<file path="config.mk">
export PLATFORM = asap7
export DESIGN_NAME = sqrt_iter
export DESIGN_NICKNAME = d
export VERILOG_FILES = /design/src/rtl/sqrt_iter.sv
export SDC_FILE = /design/constraint.sdc
export NUM_CORES = 1
export LEC_CHECK = 0
export BUFFER_PORTS_ARGS = -buffer_cell BUFx4_ASAP7_75t_R
export CORE_UTILIZATION = 53
export CORNER = TC
export CTS_CLUSTER_SIZE = 10
export DETAILED_ROUTE_END_ITERATION = 7
export GPL_TIMING_DRIVEN = 1
export PLACE_DENSITY = 0.75
export RECOVER_POWER = 50
export SYNTH_ARGS = -nofsm -noshare
export SYNTH_HDL_FRONTEND = slang
export SYNTH_SLANG_ARGS = --single-unit
</file>
<file path="constraint.sdc">
# times in ps, capacitances in fF
create_clock -name Clk -period 590 [get_ports Clk]
set_input_delay 59 -clock Clk [delete_from_list [all_inputs] [get_ports Clk]]
set_output_delay 59 -clock Clk [all_outputs]
set_load 10 [all_outputs]
</file>
<file path="src/rtl/sqrt_iter.sv">
// rtl/sqrt_iter.sv - iterative bit-pair integer square root, one root bit per clock
// Optional remainder output enabled by defining SQRT_REM_EN.
module sqrt_iter #(
  parameter  int W  = 8,
  localparam int RW = W / 2
) (
  input  logic          Clk,
  input  logic          Rst_n,
  input  logic          start,
  input  logic [W-1:0]  A,
  output logic          busy,
  output logic          ack,
`ifdef SQRT_REM_EN
  output logic [RW:0]   rem,
`endif
  output logic [RW-1:0] sol
);

  if (W < 4 || (W % 2) != 0) begin : g_bad_width
    $error("sqrt_iter: W must be even and >= 4");
  end

  localparam int CW = (RW > 1) ? $clog2(RW) : 1;

  typedef enum logic [1:0] {
    IDLE = 2'd0,
    CALC = 2'd1,
    DONE = 2'd2
  } state_t;

  state_t        state, state_nxt;
  logic [W-1:0]  opnd;
  logic [RW-1:0] q;
  logic [RW+1:0] r;
  logic [CW-1:0] cnt;

  logic [RW+1:0] r_sh;
  logic [RW+1:0] t;
  logic [RW+1:0] r_sub;
  logic          ge;

  always_ff @(posedge Clk or negedge Rst_n) begin
    if (!Rst_n) state <= IDLE;
    else        state <= state_nxt;
  end

  always_comb begin
    state_nxt = state;
    case (state)
      IDLE:    if (start) state_nxt = CALC;
      CALC:    if (cnt == '0) state_nxt = DONE;
      DONE:    state_nxt = IDLE;
      default: state_nxt = IDLE;
    endcase
  end

  // Shifted remainder brings in the next operand bit pair; trial divisor is 4q+1.
  always_comb begin
    r_sh  = (r << 2) | {{RW{1'b0}}, opnd[W-1:W-2]};
    t     = {q, 2'b01};
    ge    = (r_sh >= t);
    r_sub = r_sh - t;
  end

  always_ff @(posedge Clk or negedge Rst_n) begin
    if (!Rst_n) begin
      opnd <= '0;
      q    <= '0;
      r    <= '0;
      cnt  <= '0;
    end else begin
      case (state)
        IDLE: begin
          if (start) begin
            opnd <= A;
            q    <= '0;
            r    <= '0;
            cnt  <= CW'(RW - 1);
          end
        end
        CALC: begin
          opnd <= opnd << 2;
          r    <= ge ? r_sub : r_sh;
          q    <= (q << 1) | {{(RW-1){1'b0}}, ge};
          if (cnt != '0) cnt <= cnt - CW'(1);
        end
        default: ;
      endcase
    end
  end

  // Results and ack are registered on the edge leaving DONE; sol holds until the next result.
  always_ff @(posedge Clk or negedge Rst_n) begin
    if (!Rst_n) begin
      ack <= 1'b0;
      sol <= '0;
`ifdef SQRT_REM_EN
      rem <= '0;
`endif
    end else begin
      ack <= (state == DONE);
      if (state == DONE) begin
        sol <= q;
`ifdef SQRT_REM_EN
        rem <= r[RW:0];
`endif
      end
    end
  end

  assign busy = (state != IDLE);

endmodule

</file>
<file path="asap7_excerpts/config.mk">
# Excerpt of asap7/config.mk
# The design's config.mk overrides what is set with ?=.
export DONT_USE_CELLS          = *x1p*_ASAP7* *xp*_ASAP7*
export DONT_USE_CELLS          += SDF* ICG*
export IO_PLACER_H             ?= M4
export IO_PLACER_V             ?= M5
export MIN_ROUTING_LAYER       ?= M2
export MIN_CLK_ROUTING_LAYER   ?= M4
export MAX_ROUTING_LAYER       ?= M7
</file>
<file path="asap7_excerpts/tech.lef">
# Excerpt of asap7/lef/asap7_tech_1x_201209.lef
LAYER M2
  TYPE ROUTING ;
  DIRECTION HORIZONTAL ;
  WIDTH 0.018 ;
  PITCH 0.045 0.036 ;
END M2
LAYER M3
  TYPE ROUTING ;
  DIRECTION VERTICAL ;
  PITCH 0.036 ;
  WIDTH 0.018 ;
END M3
LAYER M4
  TYPE ROUTING ;
  DIRECTION HORIZONTAL ;
  PITCH 0.048 ;
  WIDTH 0.024 ;
END M4
LAYER M5
  TYPE ROUTING ;
  DIRECTION VERTICAL ;
  PITCH 0.048 ;
  WIDTH 0.024 ;
END M5
LAYER M6
  TYPE ROUTING ;
  DIRECTION HORIZONTAL ;
  PITCH 0.064 ;
  WIDTH 0.032 ;
END M6
LAYER M7
  TYPE ROUTING ;
  DIRECTION VERTICAL ;
  PITCH 0.064 ;
  WIDTH 0.032 ;
  TYPE ROUTING ;
  DIRECTION VERTICAL ;
END M7
# Excerpt of asap7/lef/asap7sc7p5t_28_R_1x_220121a.lef
SITE asap7sc7p5t
  CLASS CORE ;
  SIZE 0.054 BY 0.270 ;
END asap7sc7p5t
</file>
<file path="asap7_excerpts/setRC.tcl">
# Excerpt of asap7/setRC.tcl
# kohm/um and fF/um, for estimates until the routed wires are extracted.
set_layer_rc -layer M2 -resistance 4.62311E-02 -capacitance 1.84542E-01
set_layer_rc -layer M3 -resistance 3.63251E-02 -capacitance 1.53955E-01
set_layer_rc -layer M4 -resistance 2.03083E-02 -capacitance 1.89434E-01
set_layer_rc -layer M5 -resistance 1.93005E-02 -capacitance 1.71593E-01
set_layer_rc -layer M6 -resistance 1.18619E-02 -capacitance 1.76146E-01
set_layer_rc -layer M7 -resistance 1.25311E-02 -capacitance 1.47030E-01
set_wire_rc -signal -resistance 3.23151E-02 -capacitance 1.73323E-01
set_wire_rc -clock -resistance 5.13971E-02 -capacitance 1.44549E-01
</file>
<file path="asap7_excerpts/cells.lib">
/* Parts of the Liberty data used for synthesis and timing (excerpt, values as in the source). It
   holds, for a selection of cell families, the type with the most instances after synthesis (run
   1). It also covers part of the worst setup path after synthesis (run 1). Delay tables are given
   for some arcs of that path, cut to the rows and columns near its slews and loads. Where several
   tables fit an arc's edges, the slowest sets its delay; tables that set no delay on this path are
   left out. Further tables are examples, with their first few index points only. All files have the
   units and conditions of the first. Other cells, attributes and tables are omitted. */
/* asap7/lib/NLDM/asap7sc7p5t_INVBUF_RVT_TT_nldm_220122.lib.gz */
library (asap7sc7p5t_INVBUF_RVT_TT_nldm_211120) {
  delay_model : table_lookup;
  capacitive_load_unit (1,ff);
  leakage_power_unit : "1pW";
  time_unit : "1ps";
  voltage_unit : "1V";
  input_threshold_pct_fall : 50;
  input_threshold_pct_rise : 50;
  nom_temperature : 25;
  nom_voltage : 0.7;
  output_threshold_pct_fall : 50;
  output_threshold_pct_rise : 50;
  slew_lower_threshold_pct_fall : 10;
  slew_lower_threshold_pct_rise : 10;
  slew_upper_threshold_pct_fall : 90;
  slew_upper_threshold_pct_rise : 90;
  operating_conditions (PVT_0P7V_25C) {
    process : 1;
    temperature : 25;
    voltage : 0.7;
  }
  lu_table_template (delay_template_7x7_x1) {
    variable_1 : input_net_transition;
    variable_2 : total_output_net_capacitance;
  }
  cell (INVx1_ASAP7_75t_R) {
    area : 0.04374;
    leakage_power () {
      value : 51.1588;
    }
    pin (Y) {
      direction : output;
      function : "!A";
      timing () {
        related_pin : "A";
        timing_sense : negative_unate;
        timing_type : combinational;
        cell_fall (delay_template_7x7_x1) {
          index_1 ("10, 20");
          index_2 ("0.72, 1.44, 2.88");
          values ( \
            "7.71302, 10.1596, 14.8368", \
            "10.1061, 13.3743, 18.4017" \
          );
        }
      }
    }
    pin (A) {
      direction : input;
      capacitance : 0.619928;
    }
  }
}
/* asap7/lib/NLDM/asap7sc7p5t_OA_RVT_TT_nldm_211120.lib.gz */
library (asap7sc7p5t_OA_RVT_TT_nldm_211120) {
  cell (OA21x2_ASAP7_75t_R) {
    area : 0.10206;
    leakage_power () {
      value : 177.822;
    }
    pin (Y) {
      direction : output;
      function : "(A1 * B) + (A2 * B)";
    }
    pin (A1) {
      direction : input;
      capacitance : 0.554684;
    }
    pin (A2) {
      direction : input;
      capacitance : 0.584891;
    }
    pin (B) {
      direction : input;
      capacitance : 0.572654;
    }
  }
}
/* asap7/lib/NLDM/asap7sc7p5t_SEQ_RVT_TT_nldm_220123.lib */
library (asap7sc7p5t_SEQ_RVT_TT_nldm_220123) {
  lu_table_template (delay_template_7x7) {
    variable_1 : input_net_transition;
    variable_2 : total_output_net_capacitance;
  }
  power_lut_template (passive_power_template_7x1) {
    variable_1 : input_transition_time;
  }
  cell (DFFASRHQNx1_ASAP7_75t_R) {
    area : 0.37908;
    leakage_power () {
      value : 288.555;
    }
    pin (QN) {
      direction : output;
      function : "IQN";
      timing () {
        related_pin : "CLK";
        timing_sense : non_unate;
        timing_type : rising_edge;
        cell_rise (delay_template_7x7) {
          index_1 ("5, 10");
          index_2 ("2.88, 5.76, 11.52");
          values ( \
            "65.0016, 79.1087, 103.387", \
            "66.7304, 80.8384, 105.117" \
          );
        }
      }
    }
    pin (CLK) {
      direction : input;
      capacitance : 0.462899;
      internal_power () {
        when : "(!D * !RESETN * !SETN * !QN)";
        rise_power (passive_power_template_7x1) {
          index_1 ("5, 10");
          values ( \
            "0.267014, 0.264108" \
          );
        }
      }
    }
    pin (D) {
      direction : input;
      capacitance : 0.561679;
    }
    pin (RESETN) {
      direction : input;
      capacitance : 0.73979;
    }
    pin (SETN) {
      direction : input;
      capacitance : 1.07945;
    }
    ff (IQN,IQNN) {
      clear : "!SETN";
      clocked_on : "CLK";
      next_state : "!D";
      preset : "!RESETN";
    }
  }
}
/* asap7/lib/NLDM/asap7sc7p5t_SIMPLE_RVT_TT_nldm_211120.lib.gz */
library (asap7sc7p5t_SIMPLE_RVT_TT_nldm_211120) {
  lu_table_template (delay_template_7x7_x1) {
    variable_1 : input_net_transition;
    variable_2 : total_output_net_capacitance;
  }
  power_lut_template (power_template_7x7_x1) {
    variable_1 : input_transition_time;
    variable_2 : total_output_net_capacitance;
  }
  cell (AND3x1_ASAP7_75t_R) {
    area : 0.08748;
    pin (Y) {
      direction : output;
      function : "(A * B * C)";
      timing () {
        related_pin : "C";
        timing_sense : positive_unate;
        timing_type : combinational;
        cell_fall (delay_template_7x7_x1) {
          index_1 ("5, 10, 20");
          index_2 ("0.72, 1.44");
          values ( \
            "15.2217, 17.9227", \
            "17.0598, 19.7513", \
            "20.4921, 23.1757" \
          );
        }
      }
    }
    pin (A) {
      direction : input;
      capacitance : 0.589755;
    }
    pin (B) {
      direction : input;
      capacitance : 0.553015;
    }
    pin (C) {
      direction : input;
      capacitance : 0.55229;
    }
  }
  cell (FAx1_ASAP7_75t_R) {
    area : 0.20412;
    pin (CON) {
      direction : output;
      function : "(!A * !B) + (!A * !CI) + (!B * !CI)";
      timing () {
        related_pin : "CI";
        timing_sense : negative_unate;
        timing_type : combinational;
        when : "(!A * B)";
        cell_rise (delay_template_7x7_x1) {
          index_1 ("10, 20");
          index_2 ("0.72, 1.44, 2.88");
          values ( \
            "20.0723, 25.8776, 37.3081", \
            "23.0903, 28.9828, 40.3977" \
          );
        }
      }
    }
    pin (SN) {
      direction : output;
      function : "(A * B * !CI) + (A * !B * CI) + (!A * B * CI) + (!A * !B * !CI)";
    }
    pin (A) {
      direction : input;
      capacitance : 1.82696;
    }
    pin (B) {
      direction : input;
      capacitance : 1.99671;
    }
    pin (CI) {
      direction : input;
      capacitance : 1.49446;
    }
  }
  cell (NAND2x1_ASAP7_75t_R) {
    area : 0.08748;
    leakage_power () {
      value : 91.2355;
    }
    pin (Y) {
      direction : output;
      function : "(!A) + (!B)";
      internal_power () {
        related_pin : "B";
        rise_power (power_template_7x7_x1) {
          index_1 ("5, 10");
          index_2 ("0.72, 1.44, 2.88");
          values ( \
            "0.193895, 0.201608, 0.207855", \
            "0.186267, 0.19231, 0.1993" \
          );
        }
      }
    }
    pin (A) {
      direction : input;
      capacitance : 0.990183;
    }
    pin (B) {
      direction : input;
      capacitance : 0.990331;
    }
  }
}
</file>
Use of the excerpt's cells after synthesis (run 1)
Instances and area: DFFASRHQNx1 (count 25, area of all instances 9.477 µm²); INVx1 (count 19, area of all instances 0.831 µm²); NAND2x1 (count 14, area of all instances 1.225 µm²); OA21x2 (count 8, area of all instances 0.816 µm²); AND3x1 (count 2, area of all instances 0.175 µm²); FAx1 (count 1, area of all instances 0.204 µm²); types not in the excerpt (25) (count 67, area of all instances 7.246 µm²); total (count 136, area of all instances 19.975 µm²).

Cell delays on the worst setup path before layout (run 1)
OpenSTA, ideal clock, no wires.

Path type: reg-to-reg. Clock arrival at the launching flip-flop: 0.0 ps.

Arc by arc: DFFASRHQNx1 (timing arc CLK->QN, edges rise->rise, input transition 0.0 ps, load capacitance 3.85 fF, arc delay 68.0 ps, arrival at the output 68.0 ps); AND2x2 (timing arc B->Y, edges rise->rise, input transition 47.4 ps, load capacitance 1.58 fF, arc delay 30.8 ps, arrival at the output 98.8 ps); INVx1 (timing arc A->Y, edges rise->fall, input transition 13.5 ps, load capacitance 2.05 fF, arc delay 13.3 ps, arrival at the output 112.1 ps); FAx1 (timing arc CI->CON, edges fall->rise, input transition 16.7 ps, load capacitance 0.94 fF, arc delay 23.9 ps, arrival at the output 136.0 ps); XNOR2x2 (timing arc B->Y, edges rise->fall, input transition 40.4 ps, load capacitance 1.52 fF, arc delay 42.4 ps, arrival at the output 178.5 ps); AND3x1 (timing arc C->Y, edges fall->fall, input transition 12.7 ps, load capacitance 1.10 fF, arc delay 19.4 ps, arrival at the output 197.8 ps); AO21x1 (timing arc A2->Y, edges fall->fall, input transition 11.4 ps, load capacitance 0.55 fF, arc delay 20.1 ps, arrival at the output 217.9 ps); OR3x1 (timing arc C->Y, edges fall->fall, input transition 8.9 ps, load capacitance 0.56 fF, arc delay 28.0 ps, arrival at the output 245.9 ps).

Arrival: 245.9 ps. Data required time: 581.3 ps. Setup slack: 335.4 ps.

==> results.cfg, run 1 <==
[outcome]
run_status = finished, final reports clean

[detailed_routing]
first_pass_iters = 2
ant_nets = 0
totalWireLength_um = 339
route.detailed.drc = 0
drtIter0Drc = 16
vias_per_cell = 6.123
drt-wirelength-per-cell_um = 1.548
vias = 1341

[die]
fp.dieW_um = 8.139
core_um2 = 36.25
initial_core_util = 0.5511
ioPinCount = 17
die_h_um = 8.139
die_area_um2 = 66.24
rows = 22

[place]
numPortBuffers = 16
dp.final_hpwl_um = 248.9
placed_area_um2 = 23.49
dp.cells = 215
gp_congestion = 0.4811

[worst_setup_path]
slowest_stage = DFFASRHQNx1
cp-start-kind = flip-flop
cp_data_required_time_ps = 531
critPathArrivalTime_ps = 224
cpPeakStageDelay_ps = 104
crit_fanout = 11
cp_cell_sequence = NAND2x1 -> BUFx4
crit_path_end_kind = output pin
crit_type = flip-flop to output pin

[sta]
fin_crit_sh = 0.4792
final.setup_skew_ps = 4.644
hold_ws_ps = 18.44
rsz0062_at_grt = no
period_minus_slack_ps = 282.7
relSlewSlack = 0.6559
drv_slew = 0
fmax_mhz = 3537
worst_pin_slew_ps = 110.1
hold_viol = 0
setup_viol_count_final = 0
tns_ps = 0

[cts]
clock_latency_ps = 50
clockBufferDepth = 2
postCtsHoldBufs = 0
clockRootBuffer = BUFx2
cts_sinks = 25
postCtsSetupRepairBufs = 0
htreeDepth = 1
numCtsBuffers = 3
path_clk_slew_ps = 40
cts_tree = done
cts-resized-gates = 0

[pwr]
ir_drop_mv = 4.087
power_density_nw_per_um2 = 14100
p_leak_uw = 0.01396
total_power_uw = 335.0

[finish]
layout.nets = 188
drive_gt1_frac = 0.2743
layoutNonFillerInstCount = 219
stdcell_area_um2 = 23.75
syn2layout_area_growth_pct = 18.90
antenna_cells = 0

[flow_run]
maxCapViolCount = 0

[yosys]
ys_seq_area_frac = 0.4745
ys_warn_count = 1
syn-cell-area_um2 = 19.98
ys_seq_elements = 25
ys_types = 31
syn_avg_cell_area_um2 = 0.1469
syn_inst = 136

[global_route]
grt_start_max_net_pins = 26
grt_pass1_wl_um = 576
track_usage = 0.06802
grt-ovfl-total = 0
grt_pass1_vias = 1306

[worst_hold_path]
hold_path_class = input port to asynchronous set/reset pin
-- per-stage QoR --
stage | utilization | setup slack, ps
after CTS | 0.6561 | 305.6
final | 0.6553 | 307.3
after floorplan | - | 335.4
after global placement | 0.6480 | 321.5
after detailed placement | 0.6480 | 316.4
after global routing | 0.6553 | 297.9
-- final timing paths --
kind                           end  cells past startpoint     start  slack (ps)
max                           busy                      2  state[1]         307
min in group Clk           opnd[0]                      3      A[0]          48
max in group asynchronous  opnd[3]                      1     Rst_n         543
max reg2reg                   r[0]                      4  state[1]         309
min reg2reg                opnd[2]                      1   opnd[2]          55
min                           r[3]                      1     Rst_n          18
-- synth_stat cells (all sizes together) --
library cell  number  area share
OR4                1      0.0051
OA222              1      0.0088
BUF                5       0.023
AOI21              7       0.041
OAI22              3       0.022
OA21               8       0.041
INV               20       0.046
AND3               2      0.0088
AND4               2       0.010
XNOR2              1      0.0080
AND2               6       0.026
MAJ                1      0.0066
OR2                3       0.013
FA                 1       0.010
AO21               6       0.026
XOR2               1      0.0088
TIEHI              1      0.0022
AO22               5       0.033
OAI21              1      0.0058
OA211              6       0.035
NOR2               2      0.0088
AO221              1      0.0073
AO32               3       0.018
NAND3              1      0.0080
DFFASRHQN         25        0.47
NAND2             15       0.069
OR3                8       0.035
-- layer usage --
| metal | vias to the layer above | GRT usage | wire (um) |
|---|---|---|---|
| M1 | 515 | - | - |
| M2 | 736 | 0.1458 | 124 |
| M3 | 76 | 0.1424 | 179 |
| M4 | 14 | 0.01858 | 25 |
| M5 | 0 | 0.02534 | 9 |
| M6 | 0 | 0 | 0 |
| M7 | - | 0 | 0 |
-- report_power, final --
part	leakage [uW]	internal (uW)	switching [uW]
Clock	0.000273	6.94	14.4
Combinational	0.00943	89.9	111
Sequential	0.00426	85.0	27.7
-- sequential cells by signal, summed over array words and instances (netlist names) --
signal	cells
ack	1
cnt	2
opnd	8
q	4
r	4
sol	4
state	2
-- layout make-up --
| type | count | area, um^2 |
|---|---|---|
| fillers | 200 | 12.50 |
| flip-flops and latches | 25 | 9.477 |
| multi-input cells | 85 | 9.083 |
| repair buffers | 16 | 1.604 |
| well taps | 44 | 1.283 |
| tie cells | 25 | 1.094 |
| inverters | 20 | 0.9185 |
| clock buffers | 4 | 0.2916 |
-- placed cells by master (no fill, tap or decap), types with 2 or more instances in the layout --
master	instances
AO22x1	5
OA211x2	6
OR3x1	8
AND3x1	2
AOI21x1	7
OA21x2	8
NOR2x1	2
TIEHIx1	25
BUFx4	15
BUFx2	5
AO21x1	6
AO32x1	3
AND4x1	2
DFFASRHQNx1	25
INVx1	19
OR2x2	3
OAI22x1	3
AND2x2	6
NAND2x1	14
-- critical path: cells and delay by family (launching register included) --
family / cells / cell delay [ps]
flops: 1 / 104
simple gates: 1 / 29
buf+inv: 1 / 40
-- cells by family (layout without fill, tap and decap cells) --
group,count (synthesis),after routing,share of synthesized area
XOR/XNOR,2,2,0.01679
AO/OA/AOI/OAI,41,41,0.2372
adder cells (fa/ha/maj),2,2,0.01679
other,1,25,0.002190
AND/OR/NAND/NOR,40,40,0.1839
flip-flops,25,25,0.4745
buffers and inverters,25,40,0.06861
Power figures use the tool's default switching activity.
==> run 2, diff against run 1 <==
Settings changed: CORE_UTILIZATION 53 to 52, PLACE_DENSITY 0.75 to 0.76.
Clock period 590 ps to 228 ps, I/O delays scaled along.
==> run 2 against run 1 <==
The flow now finishes with violations (setup timing). Combinational power rose to 3.3 times the previous value. Largest power group unchanged. Final area increased by 10%. Final cell count rose by 11%.
==> results.cfg, run 2 (same netlist as run 1, synthesis figures left out) <==
[outcome]
run_status = finished with violations
violations = setup timing

[sta]
setup_viol_count_final = 5
drv_slew = 0
fmax_mhz = 4152
worst_pin_slew_ps = 112.0
relSlewSlack = 0.6500
period_minus_slack_ps = 240.8
rsz0062_at_grt = yes
hold_viol = 0
fin_crit_sh = 1.056
final.setup_skew_ps = 5.708
final.setup.worst_slack_ps = -12.85

[pwr]
ir_drop_mv = 11.07
sw_frac_of_total = 0.4288
power.switching_uw = 426.6
seqPwrFrac = 0.266
combPwrFrac = 0.662
clock_power_share = 0.072
power_density_nw_per_um2 = 37920
p_leak_uw = 0.01750
p_int_uw = 568.4

[place]
pre_cts_ws_ps = -11.09
dp.final_hpwl_um = 275.6
numPortBuffers = 16
gp_congestion = 0.4878
dp.cells = 230

[worst_setup_path]
worst-path-buf-inv = 1
slowest_stage = DFFASRHQNx1
critPathArrivalTime_ps = 277
cpPeakStageDelay_ps = 69
cp_cell_sequence = AND2x2 -> INVx2 -> FAx1 -> XNOR2x2 -> AND3x1 -> AND2x2 -> OR3x1
cp_top_family = simple AND/OR/NAND/NOR gates
cp-start-kind = flip-flop
cp_data_required_time_ps = 265
r2r_cells = 7
cpMostUsedCell = AND2x2
crit_path_end_kind = flip-flop
reg2reg_slack_ps = -13
crit_type = flip-flop to flip-flop
crit_fanout = 2
reg2reg_from = opnd[6]
timing.rr.end = r[3]

[die]
core_um2 = 36.57
initial_core_util = 0.5463
fp.dieW_um = 8.197
ioPinCount = 17
die_area_um2 = 67.19
die_h_um = 8.197
rows = 22

[worst_hold_path]
hold_end = opnd[1]
whs_path_depth = 3
hold_path_class = input port to flip-flop
hp-start = A[1]

[cts]
htreeDepth = 1
cts_sinks = 25
cts_tree = done
clockBufferDepth = 2
numCtsBuffers = 3
clockRootBuffer = BUFx2
path_clk_slew_ps = 42
clock_latency_ps = 51

[detailed_routing]
ant_nets = 0
wl_m4_um = 35
first_pass_iters = 2
route.detailed.drc = 0
m2_length_um = 122
totalWireLength_um = 367
vias_per_cell = 6.123
vias = 1494
wl_m3_um = 193
drt-wirelength-per-cell_um = 1.504
drtIter0Drc = 61

[finish]
syn2layout_area_growth_pct = 31.38
regMostFlops = opnd
layout.nets = 213
drive_gt1_frac = 0.3750
final_cell_mix = DFFASRHQNx1, TIEHIx1, BUFx3, INVx1, BUFx4
largest_reg_flops = 8
layoutNonFillerInstCount = 244
antenna_cells = 0

[global_route]
grt_pass1_wl_um = 608
track_usage = 0.06982
grt_pass1_vias = 1427
grt_start_max_net_pins = 26
grt-ovfl-total = 0

[flow_run]
maxCapViolCount = 0
-- run 2: cell count changes in the layout (fill, tap and decap cells not counted) --
cell | previous run | this run
NAND2x2 | 1 | 2
BUFx3 | 0 | 22
NAND2x1 | 14 | 13
INVx2 | 0 | 1
BUFx6f | 0 | 2
INVx1 | 19 | 18
BUFx10 | 0 | 1
-- run 2: how the worst max path moves through the flow --
stage / start / endpoint / slack (ps) / depth (start not counted)
finish: opnd[6] / r[3] / -13 / 7
global route: opnd[6] / r[3] / -19 / 7
CTS: opnd[7] / r[3] / -10 / 7
detailed placement: r[3] / r[1] / -11 / 5
global placement: opnd[6] / r[3] / -5 / 7
floorplan: opnd[6] / r[3] / -20 / 7
-- run 2: worst reg2reg max path, stage by stage (launching register included) --
cell	delay [ps]
DFFASRHQNx1	69
AND2x2	28
INVx2	11
FAx1	19
XNOR2x2	35
AND3x1	27
AND2x2	21
OR3x1	15
-- run 2: area by class of cell --
class	count	area (um^2)
inverters	20	0.9331
clock buffers	4	0.4228
multi-input cells	85	9.142
well taps	44	1.283
repair buffers	41	3.893
flip-flops and latches	25	9.477
fillers	182	10.32
tie cells	25	1.094
-- run 2: power groups by stage --
stage / sequential, uW / clock [uW] / combinational, uW
CTS: 265 / 71.8 / 632
floorplan: 274 / 0 / 482
global placement: 272 / 0 / 595
finish: 265 / 71.3 / 659
global route: 269 / 75.1 / 683
detailed placement: 273 / 0 / 603
-- run 2: metrics by stage --
step / utilization / total power [uW] / hold slack [ps] / TNS (ps) / cell area, um^2
3_5_place_dp: 0.6786 / 877.0 / 35.65 / -29.64 / 24.82
2_1_floorplan: - / 755.8 / 1.637 / -50.56 / 21.04
5_1_grt: 0.7177 / 1027 / 8.211 / -81.46 / 26.24
4_1_cts: 0.7065 / 969.2 / 10.82 / -45.88 / 25.84
6_report: 0.7177 / 995.1 / 10.70 / -52.72 / 26.24
3_3_place_gp: 0.6786 / 866.9 / 36.42 / -9.427 / 24.82
-- run 2: routing by layer --
layer | vias to the layer above | part of all wire | GRT usage
M7 | - | 0 | 0
M6 | 0 | 0 | 0
M5 | 0 | 0.041 | 0.02384
M4 | 16 | 0.095 | 0.01536
M3 | 87 | 0.53 | 0.1535
M2 | 826 | 0.33 | 0.1468
M1 | 565 | - | -
-- run 2: timing repair --
action / in CTS / in global routing
setup endpoints to repair: 8 / 12
hold buffers: 2 / 0
hold endpoints to repair: 25 / 0
gates resized for setup: 1 / 4
pin swaps: 15 / 4
setup buffers: 5 / 3
==> run 3, diff against run 2 <==
==> constraint.sdc (replaced) <==
# times in ps, capacitances in fF
create_clock -name Clk -period 228 [get_ports Clk]
set_input_delay 11.4 -clock Clk [delete_from_list [all_inputs] [get_ports Clk]]
set_output_delay 11.4 -clock Clk [all_outputs]
set_load 10 [all_outputs]
==> run 3 against run 2 <==
The flow still finishes with violations (setup timing). Sequential share of layout area is 0.45 points higher. Highest routed layer unchanged. Sequential cell count unchanged. Core utilization is 0.88 points lower. Maximum frequency is 0.32% higher. Power fell by 2.8%. Clock power down 0.6%. Final cell count fell by 0.82%. Die area did not move. Combinational power decreased by 4.7%. Setup slack better by 0.78 ps. First-iteration DRC count decreased by 18%. Critical path depth unchanged.
==> results.cfg, run 3 (same netlist as run 1, synthesis figures left out) <==
[detailed_routing]
m2_length_um = 118
wl_m4_um = 36
first_pass_iters = 2
vias_per_cell = 6.128
drt-wirelength-per-cell_um = 1.483
drtIter0Drc = 50
vias = 1483
route.detailed.drc = 0
routed.top_layer = M5
ant_nets = 0
totalWireLength_um = 359
wl_m3_um = 189

[pwr]
p_leak_uw = 0.01702
ir_drop_mv = 10.62
clock_power_share = 0.073
combPwrFrac = 0.649
p_int_uw = 549.0
power.switching_uw = 418.3
seqPwrFrac = 0.278
power_density_nw_per_um2 = 37320
sw_frac_of_total = 0.4324

[sta]
relSlewSlack = 0.6606
fin_crit_sh = 1.053
hold_viol = 0
worst_pin_slew_ps = 108.6
final.setup_skew_ps = 5.812
fmax_mhz = 4165
setup_viol_count_final = 5
period_minus_slack_ps = 240.1
rsz0062_at_grt = yes
final.setup.worst_slack_ps = -12.07
drv_slew = 0

[cts]
path_clk_slew_ps = 41
htreeDepth = 1
cts_tree = done
clockRootBuffer = BUFx2
cts_sinks = 25
numCtsBuffers = 3
clock_latency_ps = 51
clockBufferDepth = 2

[global_route]
track_usage = 0.06939
grt-ovfl-total = 0
grt_pass1_wl_um = 606
grt_pass1_vias = 1424
grt_start_max_net_pins = 26

[finish]
regMostFlops = opnd
stdcell_area_um2 = 25.92
largest_reg_flops = 8
layout.nets = 211
syn2layout_area_growth_pct = 29.78
final_cell_mix = DFFASRHQNx1, TIEHIx1, BUFx3, INVx1, BUFx4
postLayoutCoreUtil = 0.7089
drive_gt1_frac = 0.3636
antenna_cells = 0

[die]
ioPinCount = 17
die_h_um = 8.197
core_um2 = 36.57
fp.dieW_um = 8.197
die_area_um2 = 67.19
initial_core_util = 0.5463
rows = 22

[worst_setup_path]
crit_type = flip-flop to flip-flop
startpoint = opnd[6]
cp-start-kind = flip-flop
crit_path_end_kind = flip-flop
critPathArrivalTime_ps = 277
timing.rr.end = r[3]
setup.worst_path.end = r[3]
reg2reg_from = opnd[6]
reg2reg_slack_ps = -12
cp_data_required_time_ps = 265
r2r_cells = 7
crit_fanout = 2

[worst_hold_path]
hold_path_class = input port to flip-flop
hp-start = A[4]

[place]
numPortBuffers = 16
gp_congestion = 0.4878
placed_area_um2 = 24.82
dp.final_hpwl_um = 275.6

[outcome]
run_status = finished with violations
violations = setup timing

[flow_run]
maxCapViolCount = 0
## run 3: cell count changes in the layout (fill, tap and decap cells not counted)
cell,delta
BUFx3,-3
BUFx2,+2
BUFx6f,-1
NAND2x1,+1
NAND2x2,-1
## run 3: layer usage
layer  GRT usage  vias to the layer above
M1             -                      561
M2        0.1474                      820
M3        0.1506                       86
M4       0.01597                       16
M5       0.02384                        0
M6             0                        0
M7             0                        -
## run 3: final cells by class
class	count	area [um^2]
Fill cell	185	10.64
Tap cell	44	1.283
Tie cell	25	1.094
Timing Repair Buffer	39	3.630
Inverter	20	0.9331
Sequential cell	25	9.477
Multi-Input combinational cell	85	9.083
Clock buffer	4	0.4228
## run 3: what timing repair did
action,4_1_cts,5_1_grt
setup buffers,3,1
cloned,0,0
gates resized for setup,1,1
hold endpoints to repair,26,1
hold buffers,3,1
setup endpoints to repair,8,10
pin swaps,14,3
## run 3: power by group through the flow
stage | Clock, uW | Sequential (uW) | Combinational, uW
floorplan | 0 | 274 | 482
global placement | 0 | 272 | 595
detailed placement | 0 | 273 | 603
CTS | 71.8 | 268 | 621
global route | 75.1 | 272 | 652
finish | 70.9 | 269 | 628
## run 3: worst min path at each step
stage / endpoint / slack (ps) / cells past startpoint
2_1_floorplan: ack / -10 / 0
3_3_place_gp: r[0] / 25 / 1
3_5_place_dp: r[0] / 24 / 1
4_1_cts: opnd[0] / 1 / 3
5_1_grt: opnd[5] / 0.7 / 4
6_report: opnd[4] / 2 / 4
## run 3: critical path, stage by stage, from the launching register on
cell and delay (ps):
DFFASRHQNx1 68, AND2x2 28, INVx2 11, FAx1 19
XNOR2x2 35, AND3x1 27, AND2x2 21, OR3x1 15
## run 3: through the flow
stage / cells / TNS, ps / power, uW / hold slack [ps] / setup WS [ps]
4_1_cts: 240 / -45.89 / 961.1 / 1.017 / -10.20
6_report: 242 / -53.24 / 967.4 / 2.132 / -12.07
5_1_grt: 242 / -81.31 / 999.6 / 0.7287 / -19.58
3_3_place_gp: 230 / -9.427 / 866.9 / 25.02 / -5.280
2_1_floorplan: 160 / -50.56 / 755.8 / -9.763 / -20.10
3_5_place_dp: 230 / -29.64 / 877.0 / 24.25 / -11.09
